--- src/rtl/stim_seq_pkg.sv ---
// stim_seq_pkg: shared state enum, default operand pattern and LFSR tap masks for stim_sequencer
package stim_seq_pkg;
  typedef enum logic [2:0] {IDLE, LOAD, START, WAIT, DONE} state_e;
  localparam logic [31:0] PATTERN_DEF = 32'h5555_5555;
  function automatic logic [31:0] lfsr_mask(input int w);
    return w == 8 ? 32'h0000_00B8 : w == 16 ? 32'h0000_B400 : 32'h8020_0003;
  endfunction
endpackage

--- src/rtl/stim_seq_if.sv ---
// stim_seq_if: run/handshake/status bundle between stim_sequencer (master) and its user (slave)
interface stim_seq_if #(parameter int WIDTH = 8, parameter int LENGTH = 6);
  localparam int CW = $clog2(LENGTH + 1);
  logic run, ready, start, busy, done;
  logic [WIDTH-1:0] result, x, result_xor;
  logic [CW-1:0] vec_count, timeout_count;
  modport master (input run, ready, result, output start, x, busy, done, vec_count, timeout_count, result_xor);
  modport slave (output run, ready, result, input start, x, busy, done, vec_count, timeout_count, result_xor);
endinterface

--- src/rtl/stim_lfsr.sv ---
// stim_lfsr: WIDTH-bit right-shifting Galois LFSR; nxt is the state after one step
module stim_lfsr import stim_seq_pkg::*; #(
  parameter int WIDTH = 8,
  parameter logic [WIDTH-1:0] SEED = WIDTH'(1)
) (
  input  logic             clock,
  input  logic             reset,
  input  logic             load,
  input  logic             step,
  output logic [WIDTH-1:0] nxt
);
  localparam logic [WIDTH-1:0] MASK = WIDTH'(lfsr_mask(WIDTH));
  logic [WIDTH-1:0] lfsr_q, lfsr_d;
  always_comb begin
    nxt = (lfsr_q >> 1) ^ (lfsr_q[0] ? MASK : '0);
    lfsr_d = load ? SEED : step ? nxt : lfsr_q;
  end
  always_ff @(posedge clock) lfsr_q <= reset ? SEED : lfsr_d;
endmodule

--- src/rtl/stim_sequencer.sv ---
// stim_sequencer: batch operand/start/ready sequencer with timeout and checksum; STIM_SEQ_LFSR_EN selects LFSR operands
module stim_sequencer import stim_seq_pkg::*; #(
  parameter int WIDTH = 8,
  parameter int LENGTH = 6,
  parameter int TIMEOUT = 16,
  parameter logic [WIDTH-1:0] PATTERN = PATTERN_DEF[WIDTH-1:0],
  parameter logic [WIDTH-1:0] SEED = WIDTH'(1)
) (
  input logic        clock,
  input logic        reset,
  stim_seq_if.master io
);
  localparam int CW = $clog2(LENGTH + 1);
  localparam int TW = $clog2(TIMEOUT);
  state_e state_q, state_d;
  logic [TW-1:0] wait_q, wait_d;
  logic [WIDTH-1:0] x_q, x_d, xor_q, xor_d, gen_val;
  logic [CW-1:0] vec_q, vec_d, to_q, to_d;
  logic gen_load, gen_step, hit, tmo;
`ifdef STIM_SEQ_LFSR_EN
  stim_lfsr #(.WIDTH(WIDTH), .SEED(SEED)) u_lfsr (
    .clock(clock), .reset(reset), .load(gen_load), .step(gen_step), .nxt(gen_val)
  );
`else
  logic [WIDTH-1:0] pat_q, pat_d;
  assign gen_val = pat_q;
  always_comb pat_d = gen_load ? PATTERN : gen_step ? {pat_q[WIDTH-2:0], pat_q[WIDTH-1]} : pat_q;
  always_ff @(posedge clock) pat_q <= reset ? PATTERN : pat_d;
`endif
  // ready is a level, so the first WAIT cycle may still see the previous vector's ready
  assign hit = state_q == WAIT && io.ready && wait_q != '0;
  assign tmo = state_q == WAIT && !hit && wait_q == TW'(TIMEOUT - 1);
  always_comb begin
    state_d = state_q;
    wait_d = wait_q;
    x_d = x_q;
    vec_d = vec_q;
    to_d = to_q;
    xor_d = xor_q;
    gen_load = 1'b0;
    gen_step = 1'b0;
    case (state_q)
      IDLE: if (io.run) begin
        vec_d = '0;
        to_d = '0;
        xor_d = '0;
        gen_load = 1'b1;
        state_d = LOAD;
      end
      LOAD: begin
        x_d = gen_val;
        gen_step = 1'b1;
        state_d = START;
      end
      START: begin
        wait_d = '0;
        state_d = WAIT;
      end
      WAIT: begin
        wait_d = wait_q + 1'b1;
        xor_d = hit ? xor_q ^ io.result : xor_q;
        vec_d = (hit || tmo) ? vec_q + 1'b1 : vec_q;
        to_d = to_q + CW'(tmo);
        state_d = (hit || tmo) ? ((int'(vec_q) + 1 < LENGTH) ? LOAD : DONE) : WAIT;
      end
      default: state_d = IDLE;
    endcase
  end
  always_ff @(posedge clock) begin
    if (reset) begin
      state_q <= IDLE;
      wait_q <= '0;
      x_q <= '0;
      vec_q <= '0;
      to_q <= '0;
      xor_q <= '0;
    end else begin
      state_q <= state_d;
      wait_q <= wait_d;
      x_q <= x_d;
      vec_q <= vec_d;
      to_q <= to_d;
      xor_q <= xor_d;
    end
  end
  assign io.start = state_q == START;
  assign io.busy = state_q != IDLE;
  assign io.done = state_q == DONE;
  assign io.x = x_q;
  assign io.vec_count = vec_q;
  assign io.timeout_count = to_q;
  assign io.result_xor = xor_q;
endmodule

--- src/flat_wrapper.sv ---
// flat-port wrapper written by rule: the top's interface ports become plain ports
module stim_sequencer_flat import stim_seq_pkg::*;
#(
  parameter int WIDTH = 8,
  parameter int LENGTH = 6,
  parameter int TIMEOUT = 16,
  parameter logic [WIDTH-1:0] PATTERN = PATTERN_DEF[WIDTH-1:0],
  parameter logic [WIDTH-1:0] SEED = WIDTH'(1)
)
  (clock, reset, io_run, io_ready, io_result, io_start, io_x, io_busy, io_done, io_vec_count, io_timeout_count, io_result_xor);
  stim_seq_if #(.WIDTH(WIDTH), .LENGTH(LENGTH)) io_i ();
  input logic clock;
  input logic reset;
  input wire logic [$bits(io_i.run)-1:0] io_run;
  input wire logic [$bits(io_i.ready)-1:0] io_ready;
  input wire logic [$bits(io_i.result)-1:0] io_result;
  output wire logic [$bits(io_i.start)-1:0] io_start;
  output wire logic [$bits(io_i.x)-1:0] io_x;
  output wire logic [$bits(io_i.busy)-1:0] io_busy;
  output wire logic [$bits(io_i.done)-1:0] io_done;
  output wire logic [$bits(io_i.vec_count)-1:0] io_vec_count;
  output wire logic [$bits(io_i.timeout_count)-1:0] io_timeout_count;
  output wire logic [$bits(io_i.result_xor)-1:0] io_result_xor;
  assign io_i.run = io_run;
  assign io_i.ready = io_ready;
  assign io_i.result = io_result;
  assign io_start = io_i.start;
  assign io_x = io_i.x;
  assign io_busy = io_i.busy;
  assign io_done = io_i.done;
  assign io_vec_count = io_i.vec_count;
  assign io_timeout_count = io_i.timeout_count;
  assign io_result_xor = io_i.result_xor;
  stim_sequencer #(.WIDTH(WIDTH), .LENGTH(LENGTH), .TIMEOUT(TIMEOUT), .PATTERN(PATTERN), .SEED(SEED)) u_core (.clock(clock), .reset(reset), .io(io_i));
endmodule
--- config.mk ---
export PLATFORM = ihp-sg13g2
export DESIGN_NAME = stim_sequencer_flat
export DESIGN_NICKNAME = d
export VERILOG_FILES = /design/src/rtl/stim_seq_pkg.sv /design/src/rtl/stim_seq_if.sv /design/src/rtl/stim_lfsr.sv /design/src/rtl/stim_sequencer.sv /design/src/flat_wrapper.sv
export SDC_FILE = /design/constraint.sdc
export NUM_CORES = 1
export LEC_CHECK = 0
export BUFFER_PORTS_ARGS = -buffer_cell sg13g2_buf_1
export CORE_MARGIN = 22
export CORE_UTILIZATION = 56
export CTS_CLUSTER_SIZE = 4
export DETAILED_ROUTE_END_ITERATION = 10
export GPL_TIMING_DRIVEN = 0
export PLACE_DENSITY = 0.91
export SYNTH_ARGS = -nofsm -noshare
export SYNTH_HDL_FRONTEND = slang
export SYNTH_SLANG_ARGS = --single-unit
--- constraint.sdc ---
create_clock -name clock -period 1.5 [get_ports clock]
set_input_delay 0.15 -clock clock [delete_from_list [all_inputs] [get_ports clock]]
set_output_delay 0.15 -clock clock [all_outputs]
set_load 0.005 [all_outputs]
==> Yosys cells after proc, flatten, opt, wreduce, memory -nomap -nowiden <==
Index checks and enable logic that the tools add are counted.
{ "totals": {"elab_cells": 51, "reg_bits": 37} }
{ "classes": {"n_reduce_logical": 15, "order_cmp": 1, "mux": 15, "add_sub_neg": 4, "eq_ne": 8, "n_bitwise": 1} }
{ "ops": {"columns": ["operator", "count"], "rows": [
  ["$lt 32x4->1 const B", 1],
  ["$mux 8", 2],
  ["$pmux 8 s2", 1],
  ["$mux 3", 5],
  ["$pmux 3 s2", 2],
  ["$pmux 3 s4", 1],
  ["$pmux 4 s2", 1],
  ["$xor 8x8->8", 1],
  ["$eq 3x2->1 const B", 2],
  ["$reduce_and 3->1", 2],
  ["$add 3x1->4 const B", 1],
  ["$add 4x1->4 const B", 1],
  ["$eq 4x4->1 const B", 1],
  ["$logic_and 1x1->1", 4],
  ["$ne 2x2->1 const B", 2],
  ["$reduce_bool 2->1", 2],
  ["$reduce_bool 4->1", 1],
  ["$add 3x1->3", 1],
  ["$add 3x1->3 const B", 1],
  ["$eq 3x1->1 const B", 1],
  ["$eq 3x3->1 const B", 1],
  ["$logic_not 3->1", 1],
  ["$mux 1", 3],
  ["$reduce_bool 3->1", 1],
  ["other kinds (5)", 5]
]} }

==> Longest topological paths before layout <==
Gate-level depths: netlist of run 1.
{ "logic_depth": {"word_depth": 9, "ltp_mapped": 7, "ltp_nobuf": 4} }

==> Worst setup path after synthesis of run 1 <==
OpenSTA, ideal clock, no wires.
{ "synth_path": {"path_type": "reg-to-reg", "startpoint": "reg u_core.wait_q[1]", "endpoint": "reg u_core.vec_q[1], in the netlist u_core.io.vec_count[1]", "setup_ns": 0.119, "required_time_ns": 1.381, "path_stages_with_launch": 6, "setup_slack_ns": 0.408, "arrival_time_ns": 0.973, "cell_sequence": "dfrbpq_1 buf_16 nand3_1 a221oi_1 mux2_1 a21o_1"} }
{ "synth_via": {"elab_chain_cells": 8, "word_cells_on_any_way": 9, "classes_between": "eq/ne: 2; reduce/logical: 7"} }
{ "synth_lines": {"columns": ["item", "line", "text"], "rows": [
  ["start: declaration", "stim_sequencer.sv:16", "logic [TW-1:0] wait_q, wait_d;"],
  ["start signal: assignment", "stim_sequencer.sv:79", "wait_q <= wait_d;"],
  ["$reduce_bool 4->1", "stim_sequencer.sv:31", "assign hit = state_q == WAIT && io.ready && wait_q != '0;"],
  ["$logic_and 1x1->1", "stim_sequencer.sv:31", null],
  ["$logic_not 1->1", "stim_sequencer.sv:32", "assign tmo = state_q == WAIT && !hit && wait_q == TW'(TIMEOUT - 1);"],
  ["$logic_and 1x1->1 (2 in series)", "stim_sequencer.sv:32", null],
  ["$logic_or 1x1->1 (*)", "stim_sequencer.sv:62", "vec_d = (hit || tmo) ? vec_q + 1'b1 : vec_q;"],
  ["$ne 2x2->1 (no line) (*)", null, null],
  ["$reduce_and 3->1 (no line) (*)", null, null],
  ["end signal: assignment", "stim_sequencer.sv:81", "vec_q <= vec_d;"],
  ["end: declaration", "stim_sequencer.sv:18", "logic [CW-1:0] vec_q, vec_d, to_q, to_d;"]
]} }
Every way passes the cells marked *; elsewhere a longest branch is shown, timed or not.
A chain may end at the register's enable or synchronous reset.

==> Final worst setup path of run 1 <==
{ "layout_path": {"startpoint": "reg u_core.wait_q[0]", "endpoint": "reg u_core.vec_q[1], in the netlist u_core.io.vec_count[1]"} }
Same word-level chain as after synthesis.

==> results.cfg, run 1 <==
[final_layout]
layout_common_cells = buf_1 (47), dfrbpq_1 (37), tiehi (37)
drive_gt1_share_pct = 10.1
fin_area_um2 = 4230
fillerInstances = 277
synthToLayoutAreaGrowth_pct = 22.4
antenna_cells = 0
final_common_cell = buf_1
fin_util_pct = 71.5
finalNetCount = 309

[worst_setup_path]
rrSetupSlack_ns = 0.13
critical_path.startpoint = u_core.wait_q[0]
r2r-start = u_core.wait_q[0]
path_max_fanout = 8
cp.required_ns = 1.61
cp-end-kind = flip-flop
r2r_cells = 7
cp.arrival_ns = 1.48
endpoint = u_core.io.vec_count[1]
startpoint_type = flip-flop
critical_path_class = flip-flop to flip-flop
rr_endpoint = u_core.io.vec_count[1]

[clocking]
clk_pin_slew_ns = 0.04
cts_root_buf = buf_4
cts_tree = built
cts.sinks = 37
cts.path.max_buffers = 2
cts_hold_buf = 0
cts_inserted_buffers = 9
htreeDepth = 3
clk_latency_ns = 0.23

[route]
drc = 0
firstDrtPassIters = 4
wl_per_cell_um = 21.6
vias = 1570
drt-total-wl_um = 6420
drtIter0Drc = 64
postRouteAntennaNets = 0
via_per_inst = 5.27

[grt]
grt_usage_pct = 6.05
antenna_found_initial = 0
grt_pass1_vias = 1673
grt_pass1_wl_um = 10300
grt_max_degree = 9
grt_overflow = 0

[min_path]
hold_path.class = input port to flip-flop

[timing]
rsz0062_at_grt = false
min_period_ns = 1.37
relSlewSlack_pct = 86.4
period_share_pct = 91.4
fin_skew_ns = 0.00555
fmax_ghz = 0.730
drv_fanout = 0
drv_slew = 0
tns_ns = 0
hold-worst-slack_ns = 0.177
setup_viol = 0
worst_pin_slew_ns = 0.340
hold_violations = 0

[yosys]
yosysTopAreaCell = dfrbpq_1
ys_ff_latch = 37
synthTopCellsByArea = dfrbpq_1 (52%), nand2_1 (6.1%), a21oi_1 (5.5%), nor4_1 (3.8%), xnor2_1 (3.8%)
synthFlopType = dfrbpq_1
synth.distinct_cells = 34
syn_area_per_cell_um2 = 17.1
yosys_warnings = 1
synth_cells = 202
synth_area_um2 = 3450
synth_top_area_share_pct = 52.5
yosysSeqAreaShare_pct = 52.5

[floorplan]
start_util_pct = 58.4
die_w_um = 123
coreArea_um2 = 5910
die_y_um = 123
taps = 0
io-pin-count = 37
dieArea_um2 = 15000
num_rows = 20

[job]
drv_cap = 0

[placed_design]
dpl_cell_area_um2 = 4050
place.gp.congestion = 0.505
dp_hpwl_um = 5010
portBuffers = 36

[power]
leakage_nw = 127
vdd_drop_max_mv = 3.50
power.density_nw_per_um2 = 471

[outcome]
outcome = completed
per-stage QoR:
step / power, W / setup slack (ns) / instances
6_report: 0.00199 / 0.129 / 298
5_1_grt: 0.00205 / 0.0454 / 298
4_1_cts: 0.00199 / 0.00565 / 296
3_5_place_dp: 0.00154 / 0.0226 / 284
3_3_place_gp: 0.00153 / 0.295 / 274
2_1_floorplan: 0.00149 / 0.408 / 238
repair_timing:
| item | in CTS | in global routing |
|---|---|---|
| setup buffers | 0 | 2 |
| gates resized for setup | 0 | 4 |
| endpoints found under the setup margin | 0 | 3 |
layer usage:
metal   global-route usage (%)  wire length (um)  vias to the layer above  part of all wire, %
Metal5                       0                 0                        -                    0
Metal4                       0               136                        0                  2.1
Metal3                    8.72              2660                       18                   41
Metal2                    16.5              3630                      688                   57
Metal1                       -                 -                      864                    -
final cells by class:
class                   instances  area [um2]  area share (%)
multi-input cells             137        1350            32.0
plain buffers                  12         207            4.89
clock inverters                 3        16.3           0.386
repair buffers                 48         356            8.41
inverters                      15        83.5            1.97
clock buffers                   9         131            3.09
flip-flops and latches         37        1810            42.9
tie cells                      37         269            6.35
worst min-delay path by stage:
stage	slack (ns)	end	start	cells past startpoint
2_1_floorplan	0.27	u_core.gen_val[1]	u_core.gen_val[1]	2
3_3_place_gp	0.29	u_core.io.x[7]	u_core.io.x[7]	2
3_5_place_dp	0.29	u_core.io.x[0]	u_core.io.x[0]	2
4_1_cts	0.17	u_core.state_q[0]	io_run	3
5_1_grt	0.17	u_core.state_q[0]	io_run	3
6_report	0.18	u_core.io.result_xor[0]	io_result[0]	5
kinds of logic (layout without fill, tap and decap cells):
group / Yosys count / count (layout) / synth area share [%]
buffers and inverters: 27 / 87 / 8.41
other: 1 / 37 / 0.210
multiplexers: 2 / 2 / 1.05
AO/OA/AOI/OAI: 32 / 32 / 9.04
XOR/XNOR: 9 / 9 / 3.78
AND/OR/NAND/NOR: 94 / 94 / 25.0
flip-flops: 37 / 37 / 52.5
critical path: stages (launching register included):
cell      delay (ns)
dfrbpq_1        0.22
buf_16          0.09
buf_2           0.11
nand3_1         0.24
a221oi_1        0.20
buf_2           0.13
mux2_1          0.16
a21o_1          0.10
state kept, by name, indices dropped and copies added, names as in the netlist:
name	cells
u_core.io.timeout_count	3
u_core.io.x	8
u_core.state_q	3
u_core.wait_q	4
u_core.io.vec_count	3
u_core.io.result_xor	8
u_core.gen_val	8
synth_stat cells, drive strengths merged, types with 3 or more instances:
library cell / count
buf: 12
dfrbpq: 37
and3: 3
o21ai: 5
nor4: 14
nand2: 29
xnor2: 9
nand3: 7
nor3: 5
inv: 15
nand2b: 8
nor2: 17
a21oi: 21
nor2b: 3
power by group:
group	switching [W]	internal [W]
clock network	0.000234	0.000226
logic	0.0000961	0.0000554
registers	0.0000128	0.00137
Note: power is estimated with default switching activity, not from simulation.
==> inputs of run 2 (changes only) <==
Settings changed: SETUP_SLACK_MARGIN set to 0.4.
==> run 2 against run 1 <==
  * Critical path depth unchanged
  * Combinational power increased by 71%
  * Flip-flop and latch count unchanged
  * Final area increased by 18%
  * Hold slack improved by 0.0092 ns
  * Setup slack improved by 0.10 ns
  * First-iteration DRC count increased by 130%
  * Register-to-register slack improved by 0.10 ns
  * Power increased by 6.0%
  * Clock skew increased by 0.0016 ns
  * Highest routed layer is now Metal5
==> results.cfg, run 2 (synthesized netlist as in run 1, its figures left out) <==
[outcome]
outcome = completed

[route]
wl_per_cell_um = 29.2
vias = 2057
firstDrtPassIters = 4
via_per_inst = 6.16
drc = 0
top_layer_used = Metal5
wl_metal4_um = 1110
drtIter0Drc = 145
wl_metal3_um = 3690
wl_metal2_um = 4930
postRouteAntennaNets = 0
drt-total-wl_um = 9760

[placed_design]
place_ws_ns = 0.0226
dp_hpwl_um = 5010
portBuffers = 36
dpl_cell_area_um2 = 4050
place.gp.congestion = 0.505

[grt]
grt_overflow = 0
antenna_found_initial = 0
grt_usage_pct = 7.47
grt_pass1_wl_um = 12500
grt_max_degree = 9
grt_pass1_vias = 1882

[min_path]
whs_path_depth = 5
hold_path_startpoint = io_result[7]
hold_path.class = input port to flip-flop
min_to = u_core.io.result_xor[7]

[worst_setup_path]
r2r_cells = 7
rr_endpoint = u_core.io.vec_count[1]
r2r-start = u_core.wait_q[0]
crit_chain = buf_16 > buf_16 > nand3_1 > a221oi_1 > buf_2 > mux2_1 > a21o_1
cp.required_ns = 1.61
crit_path_max_incr_delay_ns = 0.22
rrSetupSlack_ns = 0.23
cp_slowest_cell = a221oi_1
path_common_cell = buf_16
startpoint_type = flip-flop
path_max_fanout = 3
cp.arrival_ns = 1.38
critical_path.startpoint = u_core.wait_q[0]
cp-end-kind = flip-flop
critical_path_class = flip-flop to flip-flop

[timing]
tns_ns = 0
drv_slew = 0
hold_violations = 0
fmax_ghz = 0.788
setup_viol = 0
rsz0062_at_grt = true
fin_skew_ns = 0.00720
relSlewSlack_pct = 90.9
min_period_ns = 1.27
drv_fanout = 0
fin_ws_ns = 0.231
period_share_pct = 84.6
worst_pin_slew_ns = 0.227

[power]
vdd_drop_max_mv = 3.67
leakage_nw = 104
power.density_nw_per_um2 = 422
finalPower_w = 0.00211

[final_layout]
finalNetCount = 345
layout_common_cells = buf_1 (65), tiehi (37), dfrbpq_1 (33)
synthToLayoutAreaGrowth_pct = 44.9
drive_gt1_share_pct = 22.2
antenna_cells = 0
fillerInstances = 182
final_common_cell = buf_1
fin_area_um2 = 5000

[clocking]
cts_root_buf = buf_4
cts.sinks = 37
cts_hold_buf = 0
cts_inserted_buffers = 9
htreeDepth = 3
cts.path.max_buffers = 2
clk_latency_ns = 0.23
clk_pin_slew_ns = 0.04
cts_tree = built

[floorplan]
die_y_um = 123
io-pin-count = 37
die_w_um = 123
num_rows = 20
coreArea_um2 = 5910
dieArea_um2 = 15000
start_util_pct = 58.4
taps = 0

[job]
drv_cap = 0
run 2: cell count changes in the layout (fill, tap and decap cells not counted), moves of 5 or more:
| cell | before | now |
|---|---|---|
| buf_1 | 47 | 65 |
| a21oi_1 | 21 | 16 |
| a21oi_2 | 0 | 5 |
| nor4_1 | 11 | 1 |
| buf_16 | 2 | 7 |
| buf_8 | 1 | 9 |
| nor4_2 | 3 | 13 |
run 2: metal layers:
metal | vias to the layer above | GRT usage [%]
Metal1 | 941 | -
Metal5 | - | 0
Metal3 | 155 | 10.4
Metal4 | 4 | 0
Metal2 | 957 | 20.9
run 2: critical path: cells and delay by family (launching register included):
kind,cells,cell delay [ns]
buffers and inverters,3,0.29
AOI/OAI and AO/OA,2,0.33
and+or+nand+nor,1,0.16
DFF,1,0.21
muxes,1,0.16
run 2: worst max path at each step:
stage | endpoint | cells after the start
4_1_cts | u_core.io.result_xor[2] | 9
5_1_grt | u_core.io.vec_count[1] | 7
6_report | u_core.io.vec_count[1] | 7
2_1_floorplan | u_core.io.vec_count[1] | 5
3_5_place_dp | u_core.io.vec_count[1] | 6
3_3_place_gp | u_core.io.vec_count[1] | 5
run 2: area by class of cell:
type | instances | area [um2] | area share [%]
flip-flops and latches | 37 | 1820 | 36.4
multi-input cells | 137 | 1520 | 30.4
tie cells | 37 | 269 | 5.37
clock buffers | 9 | 131 | 2.61
plain buffers | 12 | 245 | 4.90
inverters | 15 | 83.5 | 1.67
clock inverters | 3 | 16.3 | 0.326
repair buffers | 84 | 920 | 18.4
run 2: metrics by stage:
| step | util [%] | std cells | hold WS, ns |
|---|---|---|---|
| CTS | 80.0 | 321 | 0.171 |
| global placement | 67.2 | 274 | 0.285 |
| detailed placement | 68.4 | 284 | 0.288 |
| global route | 84.6 | 334 | 0.183 |
| floorplan | - | 238 | 0.275 |
| finish | 84.6 | 334 | 0.186 |
run 2: report_power, final:
group | total [W] | switching (W) | internal (W)
Combinational | 0.000260 | 0.000141 | 0.000119
Clock | 0.000465 | 0.000239 | 0.000226
Sequential | 0.00138 | 0.0000172 | 0.00137
run 2: what timing repair did:
item,CTS,global route
setup buffers,25,13
resized for setup,39,25
endpoints found under the setup margin,39,39
pin swaps,12,17
==> inputs of run 3 (changes only) <==
Settings changed: ABC_AREA set to 1, CORE_UTILIZATION 56 to 49, PLACE_DENSITY 0.91 to 0.86.
Clock period 1.5 ns to 1.02 ns, I/O delays scaled along.
==> run 3 against run 2 <==
  * The flow now finishes with violations (negative setup slack)
  * Combinational power grew 110%
  * Register-to-register slack lost 0.31 ns
  * Hold slack lost 0.11 ns
  * Critical path depth grew 3
  * Non-clock buffer count grew 11
  * Critical path type unchanged
  * Largest cell class unchanged
  * Highest routed layer unchanged
==> results.cfg, run 3 <==
[outcome]
outcome = finished with violations
violations = negative setup slack

[grt]
grt_pass1_vias = 1766
grtUsagemetal2_pct = 17.8
busiest_layer = Metal2
grt_pass1_wl_um = 11300
antenna_found_initial = 0
grt_util_metal4_pct = 0.428
grt_overflow = 0
grt_max_degree = 9
grt_usage_pct = 6.61
grt_use_metal3_pct = 9.41

[floorplan]
num_rows = 21
taps = 0
io-pin-count = 37
die_y_um = 124
dieArea_um2 = 15500
start_util_pct = 49.8
die_w_um = 124
coreArea_um2 = 6360

[placed_design]
dp_hpwl_um = 4320
portBuffers = 36
place.gp.congestion = 0.519
place_ws_ns = -0.278

[final_layout]
antenna_cells = 0
layout_common_cells = buf_1 (56), tiehi (37), nand2_2 (28), nand2_1 (28), buf_2 (28)
synthToLayoutAreaGrowth_pct = 61.0
finalNetCount = 360
final_common_cell = buf_1
fin_util_pct = 80.1
drive_gt1_share_pct = 45.0

[route]
vias = 1986
wl_per_cell_um = 25.4
postRouteAntennaNets = 0
drc = 0
firstDrtPassIters = 4
drtIter0Drc = 192
drt-total-wl_um = 8870
via_per_inst = 5.69

[power]
vdd_drop_max_mv = 4.48
finalPower_w = 0.00333
pwr-share-seq_pct = 62.8
power.combinational.fraction_pct = 16.6
p_sw_share_pct = 19.9
p_int_w = 0.00266
p_clk_share_pct = 20.6
p_sw_w = 0.000664
leakage_nw = 131
power.density_nw_per_um2 = 653

[clocking]
cts.sinks = 37
clk_latency_ns = 0.23
cts_hold_buf = 0
cts_root_buf = buf_4
htreeDepth = 3
cts.path.max_buffers = 2
cts_tree = built
cts_inserted_buffers = 9
clk_pin_slew_ns = 0.04

[worst_setup_path]
cp-end-kind = flip-flop
crit_chain = inv_4 > nand2_2 > nor2_2 > buf_8 > inv_8 > a21oi_2 > nand2_2 > nand2_2 > nand2_2 > a21oi_2
startpoint_type = flip-flop
path_max_fanout = 5
crit_path_max_incr_delay_ns = 0.20
critical_path_class = flip-flop to flip-flop
cp.arrival_ns = 1.19
cp.required_ns = 1.11
path_common_cell = nand2_2
cp_slowest_cell = dfrbpq_2

[timing]
setup_viol = 12
fin_skew_ns = 0.00529
tns_ns = -0.382
min_period_ns = 1.10
relSlewSlack_pct = 88.6
period_share_pct = 108
rsz0062_at_grt = true
fmax_ghz = 0.911
drv_slew = 0
hold-worst-slack_ns = 0.0745
hold_violations = 0
drv_fanout = 0
fin_ws_ns = -0.0772
worst_pin_slew_ns = 0.287

[min_path]
hold_path.class = input port to flip-flop

[yosys]
synth_area_um2 = 3170
yosys_warnings = 1
synth_cells = 198
yosysMostFrequentCell = nand2_1
synthTopCellsByArea = dfrbpq_1 (57%), nand2_1 (12%), a21oi_1 (7.7%), nor2_1 (4.8%), nand3_1 (4.6%)
synth_commonest_cells = nand2_1 (52), dfrbpq_1 (37), a21oi_1 (27), nor2_1 (21), nand3_1 (16)
ys_ff_latch = 37
yosysTopAreaCell = dfrbpq_1
yosysSeqAreaShare_pct = 57.2
synthFlopType = dfrbpq_1
syn_area_per_cell_um2 = 16.0
synth.distinct_cells = 25
synth_top_area_share_pct = 57.2

[job]
drv_cap = 0
==> run 3: changes by cell type in the layout (fill, tap and decap cells not counted), moves of 12 or more <==
cell and change:
dfrbpq_2 +19, nor2_2 +12, a21oi_2 +12, nor4_2 -13, dfrbpq_1 -19, buf_2 +18
nand2_2 +25
==> run 3: kinds of logic after synthesis <==
| family | after synthesis | synth area share [%] |
|---|---|---|
| xor gates and xnor gates | 1 | 0.458 |
| other | 1 | 0.229 |
| AOI/OAI and AO/OA | 35 | 10.6 |
| and+or+nand+nor | 105 | 26.9 |
| DFF | 37 | 57.2 |
| buffers and inverters | 19 | 4.53 |
==> run 3: metal layers <==
metal   wire length [um]  share of wire, %
Metal2              4900                55
Metal4               546               6.2
Metal3              3420                39
Metal5                 7             0.079
==> run 3: worst paths after layout <==
path | slack (ns) | startpoint | end | cells after the start
worst min-delay path | 0.07 | io_result[1] | u_core.io.result_xor[1] | 3
worst max-delay path | -0.08 | u_core.state_q[2] | u_core.io.vec_count[1] | 10
worst min register to register | 0.31 | u_core.io.result_xor[4] | u_core.io.result_xor[4] | 2
worst max register to register | -0.08 | u_core.state_q[2] | u_core.io.vec_count[1] | 10
==> run 3: what timing repair did <==
item / CTS / global route
hold endpoints to repair: 0 / 0
resized for setup: 90 / 64
setup endpoints to repair: 51 / 62
setup buffers: 34 / 28
pin swaps: 22 / 17
==> run 3: power by group through the flow <==
| stage | sequential (W) | clock [W] | combinational (W) |
|---|---|---|---|
| 2_1_floorplan | 0.00209 | 0 | 0.000163 |
| 3_3_place_gp | 0.00209 | 0 | 0.000244 |
| 3_5_place_dp | 0.00210 | 0 | 0.000259 |
| 4_1_cts | 0.00208 | 0.000668 | 0.000427 |
| 5_1_grt | 0.00209 | 0.000746 | 0.000588 |
| 6_report | 0.00209 | 0.000685 | 0.000553 |
==> run 3: critical path, delay by kind of cell (launching register included) <==
family                 cells  cell delay [ns]
AOI/OAI and AO/OA          2             0.16
buffers and inverters      3             0.18
DFF                        1             0.20
and+or+nand+nor            5             0.42
==> run 3: area by class of cell <==
| class | count | area (um2) |
|---|---|---|
| Sequential cell | 37 | 1850 |
| Multi-Input combinational cell | 141 | 1440 |
| Fill cell | 216 | 1260 |
| Timing Repair Buffer | 103 | 1180 |
| Tie cell | 37 | 269 |
| Inverter | 15 | 132 |
| Clock buffer | 9 | 131 |
| Buffer | 4 | 78.0 |
| Clock inverter | 3 | 16.3 |
==> run 3: per-stage QoR <==
step | std cells | cell area (um2)
3_3_place_gp | 270 | 3720
2_1_floorplan | 234 | 3460
4_1_cts | 321 | 4580
6_report | 349 | 5100
5_1_grt | 349 | 5100
3_5_place_dp | 275 | 3750
